**src/rtl/serial_sub.sv**
```systemverilog
// Bit-serial A - B - bin, LSB first, one full-subtractor cell with registered borrow; start->done latency WIDTH cycles.
// No backpressure: start is taken only in IDLE and ignored while busy; results hold until the next completion.
module serial_sub #(
  parameter int WIDTH = 8
) (
  input  logic             clk,
  input  logic             rst,
  input  logic             start,
  input  logic [WIDTH-1:0] a,
  input  logic [WIDTH-1:0] b,
  input  logic             bin,
  output logic             busy,
  output logic             done,
  output logic [WIDTH-1:0] diff,
  output logic             bout,
  output logic             zero,
  output logic             ovf
);

  localparam int CW = $clog2(WIDTH);

  typedef enum logic [1:0] {IDLE, SHIFT, DONE} state_t;

  state_t           state, state_nxt;
  logic [WIDTH-1:0] a_sr, b_sr, r_sr;
  logic [CW-1:0]    cnt;
  logic             br;
  logic             a_msb, b_msb;

  logic             d, br_nxt, last;
  logic [WIDTH-1:0] r_nxt;

  assign last   = (cnt == CW'(WIDTH - 1));
  assign d      = a_sr[0] ^ b_sr[0] ^ br;
  assign br_nxt = (~a_sr[0] & b_sr[0]) | (~a_sr[0] & br) | (b_sr[0] & br);
  assign r_nxt  = {d, r_sr[WIDTH-1:1]};

  assign busy = (state != IDLE);
  assign done = (state == DONE);

  always_ff @(posedge clk or posedge rst) begin
    if (rst) state <= IDLE;
    else     state <= state_nxt;
  end

  always_comb begin
    state_nxt = state;
    case (state)
      IDLE:    if (start) state_nxt = SHIFT;
      SHIFT:   if (last)  state_nxt = DONE;
      DONE:    state_nxt = IDLE;
      default: state_nxt = IDLE;
    endcase
  end

  always_ff @(posedge clk or posedge rst) begin
    if (rst) begin
      a_sr  <= '0;
      b_sr  <= '0;
      r_sr  <= '0;
      cnt   <= '0;
      br    <= 1'b0;
      a_msb <= 1'b0;
      b_msb <= 1'b0;
      diff  <= '0;
      bout  <= 1'b0;
      zero  <= 1'b0;
      ovf   <= 1'b0;
    end else begin
      if (state == IDLE && start) begin
        a_sr  <= a;
        b_sr  <= b;
        r_sr  <= '0;
        br    <= bin;
        cnt   <= '0;
        a_msb <= a[WIDTH-1];
        b_msb <= b[WIDTH-1];
      end else if (state == SHIFT) begin
        a_sr <= a_sr >> 1;
        b_sr <= b_sr >> 1;
        r_sr <= r_nxt;
        br   <= br_nxt;
        cnt  <= cnt + 1'b1;
        // On the final bit d is the result MSB, so overflow is decided here.
        if (last) begin
          diff <= r_nxt;
          bout <= br_nxt;
          zero <= (r_nxt == '0);
          ovf  <= (a_msb ^ b_msb) & (a_msb ^ d);
        end
      end
    end
  end

endmodule

```
**config.mk**
```make
export PLATFORM = ihp-sg13g2
export DESIGN_NAME = serial_sub
export DESIGN_NICKNAME = d
export VERILOG_FILES = /design/src/rtl/serial_sub.sv
export SDC_FILE = /design/constraint.sdc
export NUM_CORES = 1
export LEC_CHECK = 0
export BUFFER_PORTS_ARGS = -buffer_cell sg13g2_buf_2
export CORE_ASPECT_RATIO = 2
export CORE_MARGIN = 20
export CORE_UTILIZATION = 40
export DETAILED_ROUTE_END_ITERATION = 7
export GPL_TIMING_DRIVEN = 0
export PLACE_DENSITY = 0.64
export SYNTH_ARGS = -nofsm -noshare
export SYNTH_HDL_FRONTEND = slang
export SYNTH_SLANG_ARGS = --single-unit
```
**constraint.sdc**
```tcl
create_clock -name clk -period 1.1 [get_ports clk]
set_input_delay 0.055 -clock clk [delete_from_list [all_inputs] [get_ports clk]]
set_output_delay 0.055 -clock clk [all_outputs]
set_load 0.1 [all_outputs]
```
==> results of run 1 <==
-- stage by stage --
stage	hold WS, ns	total power, W	setup TNS [ns]	utilization [%]
final	0.0156	0.00586	0	50.4
after global placement	0.226	0.00509	-10.12	45.3
after global routing	0.00359	0.00615	0	50.4
after floorplan	0.150	0.00467	0	-
after detailed placement	0.228	0.00518	-3.66	46.7
after CTS	0.00315	0.00588	0	49.5
-- synth_stat cells (3+ instances only) --
cell and count:
nand2b_1 3, nand4_1 3, buf_8 3, dfrbpq_1 42
nor2_1 3, inv_1 24, nand2_1 15, o21ai_1 34
mux2_1 6, a22oi_1 15
-- worst min-delay path: stages --
cell and delay, ns:
buf_2 0.05, a22oi_1 0.05, o21ai_1 0.04
-- registers in the layout, summed over array words and instances (netlist names) --
signal	count
a_sr	8
b_msb	1
bout	1
b_sr	8
ovf	1
cnt	3
r_sr	7
a_msb	1
state	2
zero	1
br	1
diff	8
-- timing repair --
item,CTS,global route
hold buffers,2,3
endpoints found under the setup margin,24,22
setup buffers,2,0
pin swaps,2,2
gates cloned,0,0
gates resized for setup,6,6
endpoints found under the hold margin,4,3
-- worst max path at each step --
stage / from / end / depth (start not counted)
final: cnt[1] / diff[4] / 5
after global routing: cnt[1] / diff[4] / 5
after CTS: state[1] / a_sr[3] / 7
after detailed placement: cnt[0] / diff[4] / 5
after global placement: rst / cnt[2] / 2
after floorplan: state[1] / a_sr[0] / 5
-- layout by cell type, fill, tap and decap left out, types with 4 or more instances in the layout --
| cell type | Yosys | final |
|---|---|---|
| a22oi_1 | 15 | 15 |
| o21ai_1 | 34 | 34 |
| inv_1 | 24 | 30 |
| buf_4 | 0 | 10 |
| nand2_1 | 15 | 15 |
| dlygate4sd3_1 | 0 | 5 |
| buf_8 | 3 | 4 |
| dfrbpq_1 | 42 | 40 |
| buf_1 | 2 | 13 |
| mux2_1 | 6 | 6 |
| buf_2 | 2 | 38 |
-- per-layer routing --
metal / share of wire (%) / vias up / GRT usage, %
Metal1: - / 757 / -
Metal5: 0 / - / 0
Metal2: 61 / 628 / 15.7
Metal3: 38 / 14 / 7.16
Metal4: 0.73 / 0 / 0
-- layout make-up --
cell class / count / area, um2
fillers: 468 / 3950
repair buffers: 54 / 526
clock buffers: 9 / 131
flip-flops and latches: 42 / 2060
multi-input cells: 100 / 1030
clock inverters: 6 / 32.7
inverters: 24 / 131
plain buffers: 7 / 103
-- cell families (layout without fill, tap and decap cells) --
kind of cell,count (synthesis),count (layout),synth area share (%)
muxes,8,8,4.49
and+or+nand+nor,36,36,9.41
xor gates and xnor gates,3,3,1.31
buffers and inverters,31,100,7.06
AOI/OAI and AO/OA,53,53,15.7
DFF,42,42,62.0
-- report_power, final --
part / internal [W] / switching, W
Sequential: 0.00297 / 0.000280
Clock: 0.000317 / 0.000361
Combinational: 0.000638 / 0.00130
Total: 0.00392 / 0.00194
==> impl_metrics.yaml, run 1 <==
status:
  status: "complete, no violations"
timing:
  fin_crit_sh_pct: 92.5
  tightest_slew_ns: 0.239
  hold_viol_final: 0
  setup_slack_ns: 0.0821
  maxSlewHeadroom_pct: 90.5
  finClkSkew_ns: 0.00533
  slew_violations: 0
  finalSetupViolations: 0
  period_minus_slack_ns: 1.02
  fmax_ghz: 0.982
  fanout_violations: 0
  rsz0062_at_grt: "false"
synth:
  ys_seq_area_share_pct: 62.0
  syn_area_um2: 3320
  synth_flop_cell: "dfrbpq_1"
  syn_inst: 173
  yosys.area.top_type: "dfrbpq_1"
  avgSynthCellArea_um2: 19.2
  syn_nets: 193
  netlist.area_leader.share_pct: 62.0
  synth_cell_type_count: 26
  postSynthRegisterBits: 42
  yosysWarnings: 1
  synthTopCellsByArea: "dfrbpq_1 62%, o21ai_1 9.3%, a22oi_1 4.9%"
critical_path:
  timing.rr.end: "diff[4]"
  slowest_delay_ns: 0.22
  start_kind: "register"
  path_cells: "nand3_1 -> nor2_2 -> buf_8 -> buf_4 -> mux2_1"
  cp_data_required_time_ns: 1.22
  rr_worst_depth: 5
  crit-reg2reg-launch: "cnt[1]"
  path_max_fanout: 8
  critical_path.top_delay_family: "simple AND/OR/NAND/NOR gates"
  worst-path-buf-inv: 2
  worstSetupPathType: "reg -> reg"
  r2r_slack_ns: 0.08
  crit_path_end_kind: "register"
  cp.arrival_ns: 1.14
  crit_path_top_delay_cell: "dfrbpq_1"
finish:
  syn2layout_area_growth_pct: 21.1
  finalInstanceArea_um2: 4020
  finalNetCount: 258
  stdcell_count: 242
  final_layout_size_suffix_gt1_share_pct: 26.0
  antenna_cells: 0
drt:
  vias: 1399
  drt-initial-drc-count: 66
  wl_mm: 6.28
  drc_errors: 0
  routedWlPerCell_um: 26.0
  detail-route-antenna-nets: 0
  first_pass_iters: 4
  wl_metal3_mm: 2.41
  drt-vias-per-instance: 5.78
  metal2Wirelength_mm: 3.83
  dr_wl_metal4_um: 46
placed_design:
  dp.cells: 220
  place_congestion: 0.491
  pre_cts_ws_ns: -0.215
  place_hpwl_mm: 4.68
  dpl_cell_area_um2: 3720
  io_buffers: 32
clock_tree:
  cts.htree.levels: 3
  clock_sinks: 42
  cts.clk_slew.worst_paths_ns: 0.05
  clk_path_buf_depth: 2
  cts_tree: "built"
  cts_buffers: 9
  cts_root_buf: "buf_4"
  clock_latency_ns: 0.24
min_path:
  whs_path_depth: 3
  hold-path-endpoint: "b_sr[0]"
  min_path_type: "in -> reg"
  hold_start: "b[0]"
grt:
  grt_pass1_wl_mm: 9.86
  grt_pass1_vias: 1484
  grt_max_degree: 9
  antenna_found_initial: 0
  grt_overflow: 0
  grt_usage_pct: 5.45
power_and_ir_drop:
  p_per_area_nw_per_um2: 1460
  peakVddDrop_mv: 20.4
  p_leak_nw: 268
floorplanning:
  die_area_um2: 17600
  die_w_um: 104
  start_util_pct: 41.6
  tapCellCount: 0
  die_h_um: 169
  coreArea_um2: 7960
  num_rows: 33
  ios: 33
job:
  cap_violations: 0
(Power assumes the default switching activity.)
==> run 2: changes to the inputs <==
--- a/config.mk
+++ b/config.mk
@@ -5,12 +5,15 @@
 export SDC_FILE = /design/constraint.sdc
 export NUM_CORES = 1
 export LEC_CHECK = 0
+export ABC_AREA = 1
 export BUFFER_PORTS_ARGS = -buffer_cell sg13g2_buf_2
 export CORE_ASPECT_RATIO = 2
 export CORE_MARGIN = 20
 export CORE_UTILIZATION = 40
+export CTS_CLUSTER_DIAMETER = 40
 export DETAILED_ROUTE_END_ITERATION = 7
 export GPL_TIMING_DRIVEN = 0
+export MAX_ROUTING_LAYER = Metal4
 export PLACE_DENSITY = 0.64
 export SYNTH_ARGS = -nofsm -noshare
 export SYNTH_HDL_FRONTEND = slang
==> run 2 against run 1 <==
Compared with the run above:
- combinational power up 14%
- critical path depth increased by 3
- sequential share of layout area rose by 1.2 points
- synthesized cell count up 7.5%
- synthesized area fell by 1.6%
- maximum frequency down 2.4%
- setup slack worse by 0.024 ns
- hold slack better by 0.0065 ns
- first-iteration DRC count rose by 21%
- critical path type unchanged
==> impl_metrics.yaml, run 2 <==
critical_path:
  timing.critical_path.from: "state[0]"
  path_cells: "inv_2 -> nor2_2 -> buf_2 -> buf_4 -> buf_2 -> buf_4 -> a22oi_1 -> o21ai_1"
  critical_path.top_delay_family: "buffers and inverters"
  start_kind: "register"
  path_max_fanout: 8
  cp.arrival_ns: 1.14
  crit-reg2reg-launch: "state[0]"
  cp_data_required_time_ns: 1.20
  crit_path_top_delay_cell: "dfrbpq_1"
  slowest_delay_ns: 0.20
  worst-path-buf-inv: 5
  crit_path_end_kind: "register"
  worstSetupPathType: "reg -> reg"
timing:
  rsz0062_at_grt: "true"
  finClkSkew_ns: 0.00599
  tightest_slew_ns: 0.240
  fin_crit_sh_pct: 94.8
  hold_viol_final: 0
  slew_violations: 0
  finalSetupTns_ns: 0
  period_minus_slack_ns: 1.04
  finalSetupViolations: 0
  fmax_ghz: 0.959
  maxSlewHeadroom_pct: 90.4
  fanout_violations: 0
grt:
  grt_usage_pct: 7.65
  antenna_found_initial: 0
  grt_pass1_vias: 1498
  grt_max_degree: 9
  grt_overflow: 0
  grt_pass1_wl_mm: 9.77
finish:
  syn2layout_area_growth_pct: 20.1
  layout_commonest_cell: "dfrbpq_1"
  final_util_pct: 49.6
  final_layout_size_suffix_gt1_share_pct: 24.4
  fillers: 459
  antenna_cells: 0
  finalNetCount: 266
  reg.largest.list: "a_sr x8, b_sr x8, diff x8"
  final_cell_mix: "41 x dfrbpq_1, 38 x buf_2, 33 x inv_1, 33 x o21ai_1, 31 x nand2_1"
synth:
  avgSynthCellArea_um2: 17.5
  syn_nets: 206
  ys_seq_area_share_pct: 63.1
  synth.most_common_cell: "dfrbpq_1"
  postSynthRegisterBits: 42
  yosysWarnings: 1
  syn_area_um2: 3260
  synth_cell_type_count: 20
  synth_flop_cell: "dfrbpq_1"
  syn_inst: 186
  synthTopCellsByArea: "dfrbpq_1 63%, o21ai_1 9.2%, nand2_1 6.9%"
  netlist.area_leader.share_pct: 63.1
  synthTopCellsByCount: "42 x dfrbpq_1, 33 x o21ai_1, 31 x nand2_1"
  yosys.area.top_type: "dfrbpq_1"
min_path:
  min_path_type: "in -> reg"
  hold_start: "a[1]"
clock_tree:
  cts.clk_slew.worst_paths_ns: 0.05
  cts_buffers: 9
  clock_latency_ns: 0.23
  clock_sinks: 42
  cts_root_buf: "buf_4"
  clk_path_buf_depth: 2
  cts_tree: "built"
  cts.htree.levels: 3
floorplanning:
  tapCellCount: 0
  ios: 33
  die_h_um: 168
  start_util_pct: 41.3
  coreArea_um2: 7900
  die_w_um: 104
  die_area_um2: 17400
  num_rows: 33
placed_design:
  place_hpwl_mm: 4.93
  io_buffers: 32
  place_congestion: 0.593
drt:
  first_pass_iters: 4
  wl_mm: 6.43
  drc_errors: 0
  routedWlPerCell_um: 25.7
  drt-vias-per-instance: 5.96
  drt-initial-drc-count: 80
  vias: 1490
  detail-route-antenna-nets: 0
power_and_ir_drop:
  p_leak_nw: 269
  p_per_area_nw_per_um2: 1550
  finalPower_w: 0.00608
  peakVddDrop_mv: 12.9
status:
  status: "complete, no violations"
job:
  cap_violations: 0
run 2: kinds of logic after synthesis:
kind of cell              synth area share [%]
DFF                                       63.1
xor gates and xnor gates                 0.890
buffers and inverters                     7.62
and+or+nand+nor                           11.8
AOI/OAI and AO/OA                         16.0
muxes                                    0.556
run 2: worst paths after layout:
kind,endpoint,slack [ns],cells after the start
worst min register to register,diff[6],0.29,2
worst min-delay path,a_sr[1],0.02,3
min in group asynchronous,state[0],0.29,3
worst max register to register,b_sr[4],0.06,8
worst max-delay path,b_sr[4],0.06,8
max in group asynchronous,r_sr[5],0.49,4
run 2: power by group:
group	internal [W]	switching, W
Clock	0.000317	0.000347
Sequential	0.00299	0.000212
Combinational	0.000670	0.00155
Total	0.00397	0.00210
run 2: cell type report:
| cell class | count | area [um2] | share of cell area, % |
|---|---|---|---|
| buffer | 7 | 72.6 | 1.85 |
| timing repair buffer | 49 | 483 | 12.3 |
| clock buffer | 9 | 131 | 3.33 |
| clock inverter | 6 | 32.7 | 0.834 |
| sequential | 42 | 2060 | 52.6 |
| inverter | 31 | 183 | 4.68 |
| multi-input combinational | 106 | 956 | 24.4 |
run 2: what timing repair did:
item,CTS,global route
pin swaps,0,2
setup buffers,0,1
resized for setup,8,10
hold buffers,1,1
endpoints found under the setup margin,15,22
hold endpoints to repair,1,2
run 2: tightest hold or removal path, delay by kind of cell:
family	cells	cell delay [ns]
buf+inv	1	0.05
compound gates	2	0.09
run 2: stage by stage:
stage / setup slack, ns / cell area, um2 / hold WS, ns / instances
finish: 0.0576 / 3920 / 0.0221 / 250
global route: -0.0295 / 3920 / 0.00275 / 250
CTS: 0.000406 / 3860 / 0.00923 / 248
detailed placement: -0.178 / 3650 / 0.244 / 232
global placement: -0.260 / 3550 / 0.240 / 218
floorplan: 0.105 / 3260 / 0.168 / 186
run 2: per-layer routing:
metal | part of all wire (%) | wire, um | GRT usage [%]
Metal5 | 0 | 0 | -
Metal4 | 3.7 | 239 | 0
Metal3 | 38 | 2450 | 7.37
Metal2 | 58 | 3740 | 15.7
==> run 3: changes to the inputs <==
==> config.mk (replaced) <==
export PLATFORM = ihp-sg13g2
export DESIGN_NAME = serial_sub
export DESIGN_NICKNAME = d
export VERILOG_FILES = /design/src/rtl/serial_sub.sv
export SDC_FILE = /design/constraint.sdc
export NUM_CORES = 1
export LEC_CHECK = 0
export BUFFER_PORTS_ARGS = -buffer_cell sg13g2_buf_2
export CORE_ASPECT_RATIO = 2
export CORE_MARGIN = 20
export CORE_UTILIZATION = 30
export CTS_CLUSTER_DIAMETER = 40
export DETAILED_ROUTE_END_ITERATION = 7
export GPL_TIMING_DRIVEN = 0
export MAX_ROUTING_LAYER = Metal4
export PLACE_DENSITY = 0.5
export SETUP_SLACK_MARGIN = 0.3
export SYNTH_ARGS = -nofsm -noshare
export SYNTH_HDL_FRONTEND = slang
export SYNTH_SLANG_ARGS = --single-unit
==> run 3 against run 2 <==
Compared with the run above:
- setup slack better by 0.14 ns
- non-clock buffer count rose by 27
- utilization shrank 5.2 points
- cell count increased by 6.0%
- global-route usage is 0.87 points lower
- combinational power up 18%
- first-iteration DRC count fell by 2.5%
- critical endpoint is now ovf
==> impl_metrics.yaml, run 3 (synthesized netlist as in run 1, its figures left out) <==
finish:
  stdcell_count: 265
  final_util_pct: 44.4
  final_layout_size_suffix_gt1_share_pct: 36.6
  finalInstanceArea_um2: 4710
  final_cell_mix: "40 x buf_2, 36 x dfrbpq_1, 34 x o21ai_1"
  reg.largest.list: "a_sr x8, b_sr x8, diff x8"
  finalNetCount: 280
  syn2layout_area_growth_pct: 42.0
  layout_commonest_cell: "buf_2"
  antenna_cells: 0
clock_tree:
  clock_latency_ns: 0.17
  cts.clk_slew.worst_paths_ns: 0.03
  clock_sinks: 42
  cts_buffers: 9
  clk_path_buf_depth: 2
  cts.htree.levels: 3
  cts_tree: "built"
  cts_root_buf: "buf_8"
critical_path:
  crit_path_top_delay_cell: "dfrbpq_2"
  crit_top_cell: "nand3_1"
  slowest_delay_ns: 0.18
  worstSetupPathType: "reg -> reg"
  cp.arrival_ns: 0.95
  crit_path_end_kind: "register"
  cp_data_required_time_ns: 1.15
  path_cells: "nand3_1 -> nor2_2 -> buf_4 -> nand4_1 -> nand3_1"
  path_max_fanout: 5
  start_kind: "register"
drt:
  drt-vias-per-instance: 5.60
  first_pass_iters: 4
  drc_errors: 0
  drt-initial-drc-count: 78
  dr_wl_metal4_um: 141
  metal2Wirelength_mm: 4.48
  vias: 1484
  wl_metal3_mm: 2.60
  wl_mm: 7.23
  routedWlPerCell_um: 27.3
  detail-route-antenna-nets: 0
power_and_ir_drop:
  power.share.clock_pct: 15.1
  p_sw_share_pct: 31.2
  intPower_w: 0.00474
  p_per_area_nw_per_um2: 1460
  p_switching_w: 0.00215
  pwr-share-seq_pct: 47.0
  finalPower_w: 0.00689
  peakVddDrop_mv: 11.8
  p_comb_share_pct: 37.8
  p_leak_nw: 406
floorplanning:
  die_h_um: 189
  tapCellCount: 0
  die_area_um2: 21600
  num_rows: 38
  start_util_pct: 31.2
  ios: 33
  coreArea_um2: 10600
  die_w_um: 114
placed_design:
  dpl_cell_area_um2: 3730
  place_hpwl_mm: 5.04
  dp.cells: 220
  place_congestion: 0.591
  io_buffers: 32
grt:
  grt_pass1_vias: 1648
  grt_pass1_wl_mm: 11.0
  grt_overflow: 0
  antenna_found_initial: 0
  grt_max_degree: 9
  grt_usage_pct: 6.78
min_path:
  min_path_type: "in -> reg"
job:
  cap_violations: 0
timing:
  slew_violations: 0
  finalSetupViolations: 0
  period_minus_slack_ns: 0.902
  fmax_ghz: 1.11
  fanout_violations: 0
  hold_viol_final: 0
  finalSetupTns_ns: 0
  finClkSkew_ns: 0.00286
  maxSlewHeadroom_pct: 90.3
  tightest_slew_ns: 0.244
  rsz0062_at_grt: "true"
  fin_crit_sh_pct: 82.0
status:
  status: "complete, no violations"
[run 3: metrics by stage]
step | hold slack, ns | setup WS (ns)
final | 0.0534 | 0.198
after global routing | 0.0623 | 0.128
after CTS | 0.0454 | 0.186
after detailed placement | 0.233 | -0.183
after global placement | 0.232 | 0.0523
after floorplan | 0.154 | 0.0843
[run 3: worst max-delay path: cells and delay by family, from the launching register on]
kind / cells / cell delay, ns
flip-flops: 1 / 0.18
AND/OR/NAND/NOR: 4 / 0.45
buffers and inverters: 1 / 0.14
[run 3: power by group through the flow]
stage	combinational (W)	clock, W	sequential (W)
after CTS	0.00243	0.00106	0.00324
after floorplan	0.000885	0	0.00380
after global routing	0.00280	0.00111	0.00329
after detailed placement	0.00192	0	0.00328
final	0.00261	0.00104	0.00324
after global placement	0.00186	0	0.00327
[run 3: layout make-up]
cell class / count / area, um2
buffer: 7 / 165
fill: 646 / 5910
timing repair buffer: 76 / 1030
clock buffer: 10 / 220
inverter: 24 / 134
clock inverter: 6 / 32.7
multi-input combinational: 100 / 1060
sequential: 42 / 2070
[run 3: path summary, 6_finish.rpt]
kind / from / end / slack (ns) / cells after the start
max in group asynchronous: rst / diff[2] / 0.49 / 4
hold reg to reg: zero / zero / 0.29 / 2
setup / recovery: cnt[0] / ovf / 0.20 / 5
setup reg to reg: cnt[0] / ovf / 0.20 / 5
hold / removal: a[7] / a_msb / 0.05 / 3
min in group asynchronous: rst / r_sr[4] / 0.26 / 3
[run 3: what timing repair did]
action | 4_1_cts | 5_1_grt
pin swaps | 9 | 7
gates resized for setup | 50 | 22
setup buffers | 25 | 4
hold buffers | 0 | 0
endpoints found under the setup margin | 39 | 44
[run 3: layer usage]
layer   vias up  GRT usage (%)  share of wire (%)
Metal1      802              -                  -
Metal2      665           14.3                 62
Metal3       17           6.20                 36
Metal4        0              0                1.9
Metal5        -              -                  0
